`src/rtl/uart_rx_deframer_pkg.sv`:
```
// uart_rx_deframer_pkg: receiver FSM state encodings and error-bit positions
// shared with the future transmitter.
package uart_rx_deframer_pkg;

    typedef enum logic [2:0] {
        IDLE,
        START,
        DATA,
        PARITY,
        STOP,
        BREAK_WAIT
    } state_t;

    localparam int ERR_PARITY = 0;
    localparam int ERR_FRAME  = 1;

endpackage

```
`src/rtl/uart_rx_sync.sv`:
```
// uart_rx_sync: 2-flop synchronizer for the raw rx pin plus falling-edge detect.
// All flops reset to 1 so a released reset never looks like a start edge.
module uart_rx_sync (
    input  logic clk,
    input  logic rst_n,
    input  logic rx,
    output logic rx_s,
    output logic fall
);

    logic r_meta;
    logic r_sync;
    logic r_prev;

    always_ff @(posedge clk or negedge rst_n) begin
        if (!rst_n) begin
            r_meta <= 1'b1;
            r_sync <= 1'b1;
            r_prev <= 1'b1;
        end else begin
            r_meta <= rx;
            r_sync <= r_meta;
            r_prev <= r_sync;
        end
    end

    assign rx_s = r_sync;
    assign fall = r_prev & ~r_sync;

endmodule

```
`src/rtl/uart_rx_deframer.sv`:
```
// uart_rx_deframer: oversampling UART receiver; deframes start/data/parity/stop
// and emits either a clean byte pulse or a line-error report per frame.
module uart_rx_deframer
    import uart_rx_deframer_pkg::*;
#(
    parameter int OVERSAMPLE = 16,
    parameter int DATA_BITS  = 8,
    parameter bit PARITY_EN  = 1'b1,
    parameter bit PARITY_ODD = 1'b0
) (
    input  logic                 clk,
    input  logic                 rst_n,
    input  logic                 rx,
    output logic [DATA_BITS-1:0] data,
    output logic                 data_valid,
    output logic [1:0]           errors,
    output logic                 errors_valid,
    output logic                 busy
);

    localparam int TW = $clog2(OVERSAMPLE);
    localparam int BW = $clog2(DATA_BITS + 1);

    state_t               r_state;
    state_t               w_state_n;
    logic [TW-1:0]        r_tick;
    logic [BW-1:0]        r_bit;
    logic [DATA_BITS-1:0] r_shift;
    logic                 r_par_bit;
    logic                 w_rx_s;
    logic                 w_fall;
    logic                 w_sample;
    logic                 w_frame_err;
    logic                 w_par_err;
    logic                 w_break;
    logic [1:0]           w_err;

    uart_rx_sync u_sync (
        .clk  (clk),
        .rst_n(rst_n),
        .rx   (rx),
        .rx_s (w_rx_s),
        .fall (w_fall)
    );

    // START samples half a bit in; every later state samples one full bit later.
    assign w_sample    = r_tick == TW'(r_state == START ? OVERSAMPLE / 2 - 1 : OVERSAMPLE - 1);
    assign w_frame_err = ~w_rx_s;
    assign w_par_err   = PARITY_EN & ((^r_shift ^ r_par_bit) != PARITY_ODD);
    assign w_break     = w_frame_err & (r_shift == '0) & ~r_par_bit;
    assign busy        = r_state != IDLE;

    always_comb begin
        w_err             = '0;
        w_err[ERR_FRAME]  = w_frame_err;
        w_err[ERR_PARITY] = w_par_err & ~w_break;
    end

    always_ff @(posedge clk or negedge rst_n) begin
        if (!rst_n)
            r_state <= IDLE;
        else
            r_state <= w_state_n;
    end

    always_comb begin
        w_state_n = r_state;
        case (r_state)
            IDLE:       if (w_fall) w_state_n = START;
            START:      if (w_sample) w_state_n = w_rx_s ? IDLE : DATA;
            DATA:       if (w_sample && r_bit == BW'(DATA_BITS - 1)) w_state_n = PARITY_EN ? PARITY : STOP;
            PARITY:     if (w_sample) w_state_n = STOP;
            STOP:       if (w_sample) w_state_n = w_break ? BREAK_WAIT : IDLE;
            BREAK_WAIT: if (w_rx_s) w_state_n = IDLE;
            default:    w_state_n = IDLE;
        endcase
    end

    always_ff @(posedge clk or negedge rst_n) begin
        if (!rst_n) begin
            r_tick       <= '0;
            r_bit        <= '0;
            r_shift      <= '0;
            r_par_bit    <= 1'b0;
            data         <= '0;
            data_valid   <= 1'b0;
            errors       <= '0;
            errors_valid <= 1'b0;
        end else begin
            data_valid   <= 1'b0;
            errors_valid <= 1'b0;
            r_tick       <= (r_state == IDLE || w_sample) ? '0 : r_tick + TW'(1);
            if (r_state == START) begin
                r_bit     <= '0;
                r_par_bit <= 1'b0;
            end
            if (r_state == DATA && w_sample) begin
                r_shift <= {w_rx_s, r_shift[DATA_BITS-1:1]};
                r_bit   <= r_bit + BW'(1);
            end
            if (r_state == PARITY && w_sample)
                r_par_bit <= w_rx_s;
            if (r_state == STOP && w_sample) begin
                data         <= r_shift;
                data_valid   <= ~(w_frame_err | w_par_err);
                errors_valid <= w_frame_err | w_par_err;
                if (w_frame_err | w_par_err)
                    errors <= w_err;
            end
        end
    end

endmodule

```
`config.mk`:
```
export PLATFORM = asap7
export DESIGN_NAME = uart_rx_deframer
export DESIGN_NICKNAME = d
export VERILOG_FILES = /design/src/rtl/uart_rx_deframer_pkg.sv /design/src/rtl/uart_rx_sync.sv /design/src/rtl/uart_rx_deframer.sv
export SDC_FILE = /design/constraint.sdc
export NUM_CORES = 1
export LEC_CHECK = 0
export BUFFER_PORTS_ARGS = -buffer_cell BUFx2_ASAP7_75t_R
export CAP_MARGIN = 15
export CORE_MARGIN = 1.2
export CORE_UTILIZATION = 45
export CORNER = BC
export CTS_BUF_LIST = BUFx16f_ASAP7_75t_R
export DETAILED_ROUTE_END_ITERATION = 8
export PLACE_DENSITY_LB_ADDON = 0.15
export SLEW_MARGIN = 20
export SYNTH_ARGS = -nofsm -noshare
export SYNTH_HDL_FRONTEND = slang
export SYNTH_SLANG_ARGS = --single-unit
```
`constraint.sdc`:
```
# times in ps, capacitances in fF
create_clock -name clk -period 495 [get_ports clk]
set_input_delay 74.25 -clock clk [delete_from_list [all_inputs] [get_ports clk]]
set_output_delay 74.25 -clock clk [all_outputs]
set_load 10 [all_outputs]
```
## Word level (Yosys, flattened, before mapping)

Index checks and enable logic that the tools add are counted.

| operators by class | value |
|---|---|
| add/sub/neg operators | 2 |
| multipliers | 0 |
| divide/modulo/power cells | 0 |
| order comparisons | 0 |
| equality and inequality tests | 13 |
| shift-type cells | 0 |
| muxes and demuxes | 17 |
| bitwise operators | 10 |
| reductions and logical operators | 13 |

Operators by type and width:

| operator | count |
|---|---|
| $mux 3 | 7 |
| $pmux 3 s6 | 1 |
| $mux 4 | 4 |
| $add 4x1->4 const B | 2 |
| $logic_not 8->1 | 1 |
| $ne 2x2->1 const B | 4 |
| $reduce_xor 8->1 | 1 |
| $eq 3x2->1 const B | 2 |
| $eq 3x3->1 const B | 2 |
| $reduce_and 6->1 | 1 |
| $and 1x1->1 | 4 |
| $eq 4x3->1 const B | 1 |
| $eq 4x4->1 | 1 |
| $logic_and 1x1->1 | 4 |
| $mux 1 | 4 |
| $ne 2x1->1 const B | 2 |
| $not 1->1 | 4 |
| $reduce_bool 2->1 | 2 |
| $eq 3x1->1 const B | 1 |
| $logic_not 3->1 | 1 |
| $reduce_bool 3->1 | 1 |
| $mux 2 | 1 |
| $reduce_and 2->1 | 1 |
| $logic_or 1x1->1 | 1 |
| 2 further kinds | 2 |

| storage, ports and cells | value |
|---|---|
| flip-flop bits (word level) | 35 |
| latch bits | 0 |
| RAM bits | 0 |
| memory bits (read-only) | 0 |
| bits of input ports | 3 |
| logic and storage cells | 67 |
| memories | 0 |

## Longest topological paths before layout

Gate-level depths: netlist of the first run.

| logic depth | value |
|---|---|
| depth in word-level cells | 6 |
| depth in mapped cells | 7 |
| gate-level depth less buffers | 5 |

## Hierarchy

Synthesis of the first run repeated with hierarchy kept, for this count alone.

| second synthesis, totals | value |
|---|---|
| cell total of the unflattened synthesis | 183 |
| area, all modules | 27.833 um2 |

Modules (own cells, without submodules):

| module | instances | cells each | area each (um2) | sequential area each (um2) |
|---|---|---|---|---|
| uart_rx_deframer | 1 | 176 | 26.375 | 12.131 |
| uart_rx_sync | 1 | 7 | 1.458 | 1.137 |

## Worst setup path before layout of the first run

No wires, ideal clock.

| path | value |
|---|---|
| path type | reg2reg |
| start | reg r_tick[0] |
| end | reg data[0] |
| setup time | 14.8 ps |
| data arrival time | 186.5 ps |
| required time | 480.2 ps |
| slack | 293.7 ps |
| stages on the path, launching flop included | 7 |
| buffers on the path | 2 |
| period minus slack after synthesis | 201.3 ps |
| cell sequence | DFFASRHQNx1 -> OR4x1 -> INVx1 -> AND4x1 -> BUFx3 -> BUFx2 -> OA21x2 |

| on the way | value |
|---|---|
| cells in the longest elaborated chain, start to end | 2 |

Ends and longest elaborated chain:

| what | line | RTL |
|---|---|---|
| from (decl) | uart_rx_deframer.sv:26 | `logic [TW-1:0] r_tick;` |
| from (signal assigned) | uart_rx_deframer.sv:92 | `r_tick <= (r_state == IDLE \|\| w_sample) ? '0 : r_tick + TW'(1);` |
| $eq 4x4->1 | uart_rx_deframer.sv:47 | `assign w_sample = r_tick == TW'(r_state == START ? OVERSAMPLE / 2 - 1 : OVERSAMPLE - 1);` |
| $logic_and 1x1->1 | uart_rx_deframer.sv:103 | `if (r_state == STOP && w_sample) begin` |
| to (signal assigned) | uart_rx_deframer.sv:104 | `data <= r_shift;` |
| to (decl) | uart_rx_deframer.sv:14 | `output logic [DATA_BITS-1:0] data,` |

No other way between the ends.
A chain may end at the register's enable or synchronous reset.

## Worst setup path after layout of the first run

| path | value |
|---|---|
| start | reg r_state[2] |
| end | out busy |

| on the way | value |
|---|---|
| cells in the longest elaborated chain, start to end | 1 |

Ends and longest elaborated chain:

| what | line | RTL |
|---|---|---|
| from (decl) | uart_rx_deframer.sv:24 | `state_t r_state;` |
| from (signal assigned) | uart_rx_deframer.sv:63 | `r_state <= w_state_n;` |
| $reduce_bool 3->1 | uart_rx_deframer.sv:51 | `assign busy = r_state != IDLE;` |
| to (decl) | uart_rx_deframer.sv:18 | `output logic busy` |

No other way between the ends.

==> impl_metrics.csv, run 1 <==
group,metric,value,unit
cts,cts.sinks,35,
power,comb_power_share,41.9,%
route,m3_length,195,um
final_layout,fillers,308,
critical_path,crit_fanout,10,
cts,cts_root_buf,"BUFx16f",
final_layout,diodes,0,
critical_path,cpPeakStageDelay,63,ps
power,p_sw,179.7,uW
final_layout,nets,226,
final_layout,final_util,55.13,%
placement,port_buffers,15,
critical_path,cp_slowest_cell,"DFFASRHQNx1",
final_layout,layout_common_cells,"DFFASRHQNx1, TIEHIx1, INVx1",
critical_path,timing.rr.start,"r_tick[0]",
route,drt_pass1_iterations,2,
route,antenna_left,0,
route,vias,1664,
synthesis,syn-instance-count,176,
cts,cts_tree,"done",
synthesis,synth_top_area_share,49.35,%
synthesis,syn_area_per_cell,0.1528,sq um
final_layout,area_delta_synth_final,18.87,%
route,wl_m2,186,um
timing,period_needed,250.9,ps
run_status,outcome,"finished clean",
timing,slew_viol_final,0,
hold_path,min_from,"u_sync.r_meta",
cts,cts-hold-fix-buffers,0,
hold_path,hold_depth,1,
route,wl,417,um
floorplan,die_y,10.13,um
cts,clock_latency,31,ps
hold_path,hold_path_class,"flip-flop to flip-flop",
cts,cts_setup_buffers,0,
timing,clock_skew,2.087,ps
critical_path,reg2reg_slack,269,ps
floorplan,std_cell_rows,28,
synthesis,syn-cell-area,26.89,sq um
synthesis,ys_seq_elements,35,
power,pwr-share-clk,29.0,%
timing,rsz0062_at_grt,"false",
cts,post_cts_resized,0,
placement,placed_area,30.24,sq um
final_layout,drive_gt1_share,34.08,%
power,vdd_drop_max,3.099,mV
synthesis,yosys_warnings,1,
final_layout,multiInputGateArea,11.80,sq um
route,highest_layer,"M5",
route,route.m4.wl,21,um
route,wl_per_cell,1.495,um
floorplan,ioPinCount,16,
power,p_per_area,14840,nW/um^2
power,p_int,294.6,uW
timing,finalHoldViolations,0,
synthesis,yosys-top-cells-area,"DFFASRHQNx1, OA21x2, AND2x2",
route,post-route-drc-count,0,
cts,cts_buffers,5,
critical_path,r2r_end,"errors[1]",
power,p_leak,16.38,nW
critical_path,crit_type,"flip-flop to primary output",
timing,max-slew-margin-rel,62.69,%
grt,grt_pass1_wl,715,um
synthesis,synth.largest_area_cell,"DFFASRHQNx1",
grt,grt_pass1_vias,1515,
placement,dpl.hpwl,294.2,um
timing,fmax,3985,MHz
grt,grt_start_max_net_pins,36,
timing,tns,0,ps
hold_path,hold_end,"u_sync.rx_s",
route,drt_iter0_drc,37,
timing,worst_pin_slew,119.4,ps
cts,clock_path_buffers,2,
synthesis,seq_area_frac_synth,49.35,%
cts,htree_levels,2,
final_layout,fin_area,31.96,sq um
timing,fin_ws,244.1,ps
floorplan,start_util,46.38,%
grt,grt_overflow,0,
grt,grtUsageTotal,5.503,%
critical_path,path_cells,"AND2x2, NAND2x1, BUFx2",
run,cap_violations,0,
critical_path,critPathLaunchType,"flip-flop",
power,swShare,37.88,%
timing,fin_crit_sh,50.69,%
critical_path,critPathArrivalTime,177,ps
final_layout,seqCellArea,13.27,sq um
critical_path,crit_path_end_kind,"primary output",
timing,report.final.setup_viol,0,
floorplan,die-area,102.6,sq um
route,viasPerCell,5.964,
critical_path,required,421,ps
critical_path,r2r_cells,5,
synthesis,synth_cell_types,28,
cts,clk_pin_slew_worst_paths,8,ps
floorplan,die_w,10.13,um
placement,detailedPlace.worstSlack,269.9,ps
floorplan,core,57.97,sq um
placement,place_congestion,0.5496,
power,p_seq_share,29.2,%
## metrics by stage
step	power (mW)	hold slack [ps]	instances
final	0.4743	31.67	279
after global routing	0.4887	32.61	279
after CTS	0.4752	31.69	279
after detailed placement	0.3374	31.43	272
after global placement	0.3368	30.90	272
after floorplan	0.3251	30.83	210
## final cells by class
type	instances	share of cell area, %
timing repair buffer	15	3.422
clock inverter	2	0.3650
sequential	35	41.51
tie	35	4.790
multi-input combinational	110	36.91
tap	56	5.109
inverter	21	2.874
clock buffer	5	5.018
## power by group through the flow
stage / Combinational (mW) / Clock, mW / Sequential (mW)
finish: 0.199 / 0.137 / 0.138
global route: 0.206 / 0.143 / 0.140
CTS: 0.198 / 0.139 / 0.138
detailed placement: 0.198 / 0 / 0.139
global placement: 0.198 / 0 / 0.139
floorplan: 0.199 / 0 / 0.126
## layer usage
metal  vias to the layer above  global-route usage [%]
M2                         953                   13.22
M6                           0                       0
M4                          14                   1.774
M7                           -                       0
M5                           0                   2.221
M1                         641                       -
M3                          56                   9.864
## critical path, delay by kind of cell, from the launching register on
| family | cells | cell delay (ps) |
|---|---|---|
| flops | 1 | 63 |
| simple gates | 2 | 48 |
| buf+inv | 1 | 32 |
## how the worst max path moves through the flow
stage	start	to	slack [ps]	cells past startpoint
global placement	r_tick[0]	errors[1]	271	5
CTS	r_state[2]	busy	244	3
global route	r_state[2]	busy	238	3
finish	r_state[2]	busy	244	3
floorplan	r_tick[0]	data[0]	294	6
detailed placement	r_tick[0]	errors[1]	270	5
## kinds of logic after synthesis
family	Yosys count	share of synthesized area, %
buffers and inverters	30	6.616
AOI/OAI and AO/OA	46	18.93
xor gates and xnor gates	9	5.369
and+or+nand+nor	55	19.58
DFF	35	49.35
other	1	0.1627
## state kept, by name, summed over array words and instances, names as in the netlist, 2 cells and up
| signal | count |
|---|---|
| r_state | 3 |
| data | 8 |
| r_tick | 4 |
| r_bit | 4 |
| r_shift | 8 |
| errors | 2 |
## Yosys cell counts
cell type and n:
TIEHIx1 1, OR4x1 2, XNOR2x2 5, OA21x2 19
OAI21x1 5, OR5x1 2, BUFx2 5, XOR2x2 4
AND4x1 4, OR3x2 4, BUFx6f 2, NOR3x1 3
AO21x1 8, AO32x1 1, AND2x2 15, BUFx3 1
BUFx5 1, INVx1 21, AO211x2 2, NOR2x1 2
OA211x2 2, OR4x2 1, OR3x1 2, OR2x2 2
DFFASRHQNx1 35, AOI21x1 9, AND3x1 6, NAND2x1 12
(Power assumes the default switching activity.)
==> run 2, diff against run 1 <==
- clock period: 495 -> 220 ps (I/O delays scaled with it)
==> run 2 against run 1 <==
  * Flip-flop and latch count did not move
  * Core utilization up 2.0 points
  * Via count increased by 4.3%
  * Critical endpoint is now data[0]
  * Largest power group unchanged
==> impl_metrics.csv, run 2 (synthesis results as in run 1) <==
group,metric,value,unit
cts,cts_tree,"done",
final_layout,fin_area,33.14,sq um
final_layout,layout_common_cells,"DFFASRHQNx1, TIEHIx1, INVx1",
timing,period_needed,198.2,ps
timing,fmax,5046,MHz
placement,dpl.hpwl,323.7,um
power,p_per_area,33150,nW/um^2
grt,grt_start_max_net_pins,29,
floorplan,die-area,102.6,sq um
power,vdd_drop_max,9.895,mV
cts,cts_buffers,5,
timing,report.final.setup_viol,0,
critical_path,r2r_end,"data[0]",
placement,place_congestion,0.5570,
placement,placedCellCount,285,
hold_path,min_from,"rx",
critical_path,crit_path_end_kind,"flip-flop",
final_layout,multiInputGateArea,11.80,sq um
hold_path,hold_depth,1,
floorplan,die_y,10.13,um
run,cap_violations,0,
final_layout,top_regs,"data: 8 flops, r_shift: 8 flops",
grt,grtUsageTotal,5.780,%
cts,cts.sinks,35,
grt,grt_pass1_vias,1561,
floorplan,die_w,10.13,um
floorplan,std_cell_rows,28,
final_layout,seqCellArea,13.27,sq um
floorplan,core,57.97,sq um
timing,finalHoldViolations,0,
critical_path,path_buf_inv,2,
final_layout,nets,239,
route,drt_pass1_iterations,3,
route,drt_iter0_drc,30,
critical_path,crit_family,"simple AND/OR/NAND/NOR gates",
cts,clk_pin_slew_worst_paths,8,ps
final_layout,area_delta_synth_final,23.26,%
grt,grt_pass1_wl,747,um
timing,max-slew-margin-rel,69.79,%
critical_path,cp_slowest_cell,"DFFASRHQNx1",
grt,grt_overflow,0,
placement,placed_area,31.38,sq um
final_layout,final_util,57.17,%
grt,grtUsagem3,10.45,%
critical_path,cpPeakStageDelay,49,ps
grt,grt_util_m4,2.137,%
critical_path,required,237,ps
run_status,outcome,"finished clean",
critical_path,crit_type,"flip-flop to flip-flop",
route,wl_per_cell,1.498,um
hold_path,hold_end,"u_sync.r_meta",
placement,detailedPlace.worstSlack,24.88,ps
route,viasPerCell,5.922,
cts,cts_setup_buffers,0,
cts,cts-hold-fix-buffers,0,
critical_path,critPathArrivalTime,215,ps
power,p_leak,17.73,nW
final_layout,diodes,0,
critical_path,path_cells,"OR4x1, INVx1, AND4x1, BUFx3, OA21x2",
route,vias,1735,
final_layout,finalNonFillerCells,293,
final_layout,drive_gt1_share,37.55,%
timing,clock_skew,2.228,ps
placement,port_buffers,15,
timing,fin_crit_sh,90.09,%
cts,htree_levels,2,
critical_path,critPathLaunchType,"flip-flop",
cts,clock_path_buffers,2,
timing,fin_ws,21.81,ps
route,wl,439,um
critical_path,timing.rr.start,"r_tick[2]",
timing,slew_viol_final,0,
cts,clock_latency,31,ps
route,post-route-drc-count,0,
timing,rsz0062_at_grt,"false",
floorplan,start_util,46.38,%
cts,post_cts_resized,0,
grt,groute.layer.m2.usage,14.22,%
route,antenna_left,0,
critical_path,reg2reg_slack,22,ps
timing,worst_pin_slew,96.69,ps
hold_path,hold_path_class,"input port to flip-flop",
cts,cts_root_buf,"BUFx16f",
critical_path,crit_fanout,17,
final_layout,fillers,322,
critical_path,r2r_cells,5,
timing,tns,0,ps
floorplan,ioPinCount,16,
grt,busiest_layer,"M2",
## run 2: layout make-up
| class | instances | area share (%) |
|---|---|---|
| timing repair buffer | 28 | 6.731 |
| tie | 35 | 4.619 |
| clock inverter | 3 | 0.4839 |
| multi-input combinational | 110 | 35.59 |
| clock buffer | 5 | 4.839 |
| inverter | 21 | 2.772 |
| tap | 56 | 4.927 |
| sequential | 35 | 40.04 |
## run 2: power breakdown
part	internal, mW	total, mW	leakage [nW]	switching (mW)
Clock	0.210	0.313	1.71	0.103
Combinational	0.232	0.507	12.3	0.274
Sequential	0.245	0.279	3.68	0.0333
Total	0.688	1.10	17.7	0.411
## run 2: per-stage QoR
step	total power, mW	hold WS [ps]
6_report	1.099	2.109
5_1_grt	1.135	0.3019
4_1_cts	1.103	1.902
3_5_place_dp	0.7893	31.22
3_3_place_gp	0.7869	31.35
2_1_floorplan	0.7314	7.208
## run 2: worst max-delay path by stage
stage                     endpoint  cells after the start  startpoint
after floorplan            data[0]                      6   r_tick[0]
after global routing       data[6]                      5   r_tick[2]
final                      data[0]                      5   r_tick[2]
after detailed placement   data[3]                      5   r_tick[2]
after global placement     data[5]                      5   r_tick[2]
after CTS                     busy                      4  r_state[0]
## run 2: per-layer routing
metal | vias up | wire length (um)
M5 | 0 | 10
M4 | 14 | 28
M6 | 0 | 0
M2 | 987 | 188
M3 | 66 | 211
M1 | 668 | -
M7 | - | 0
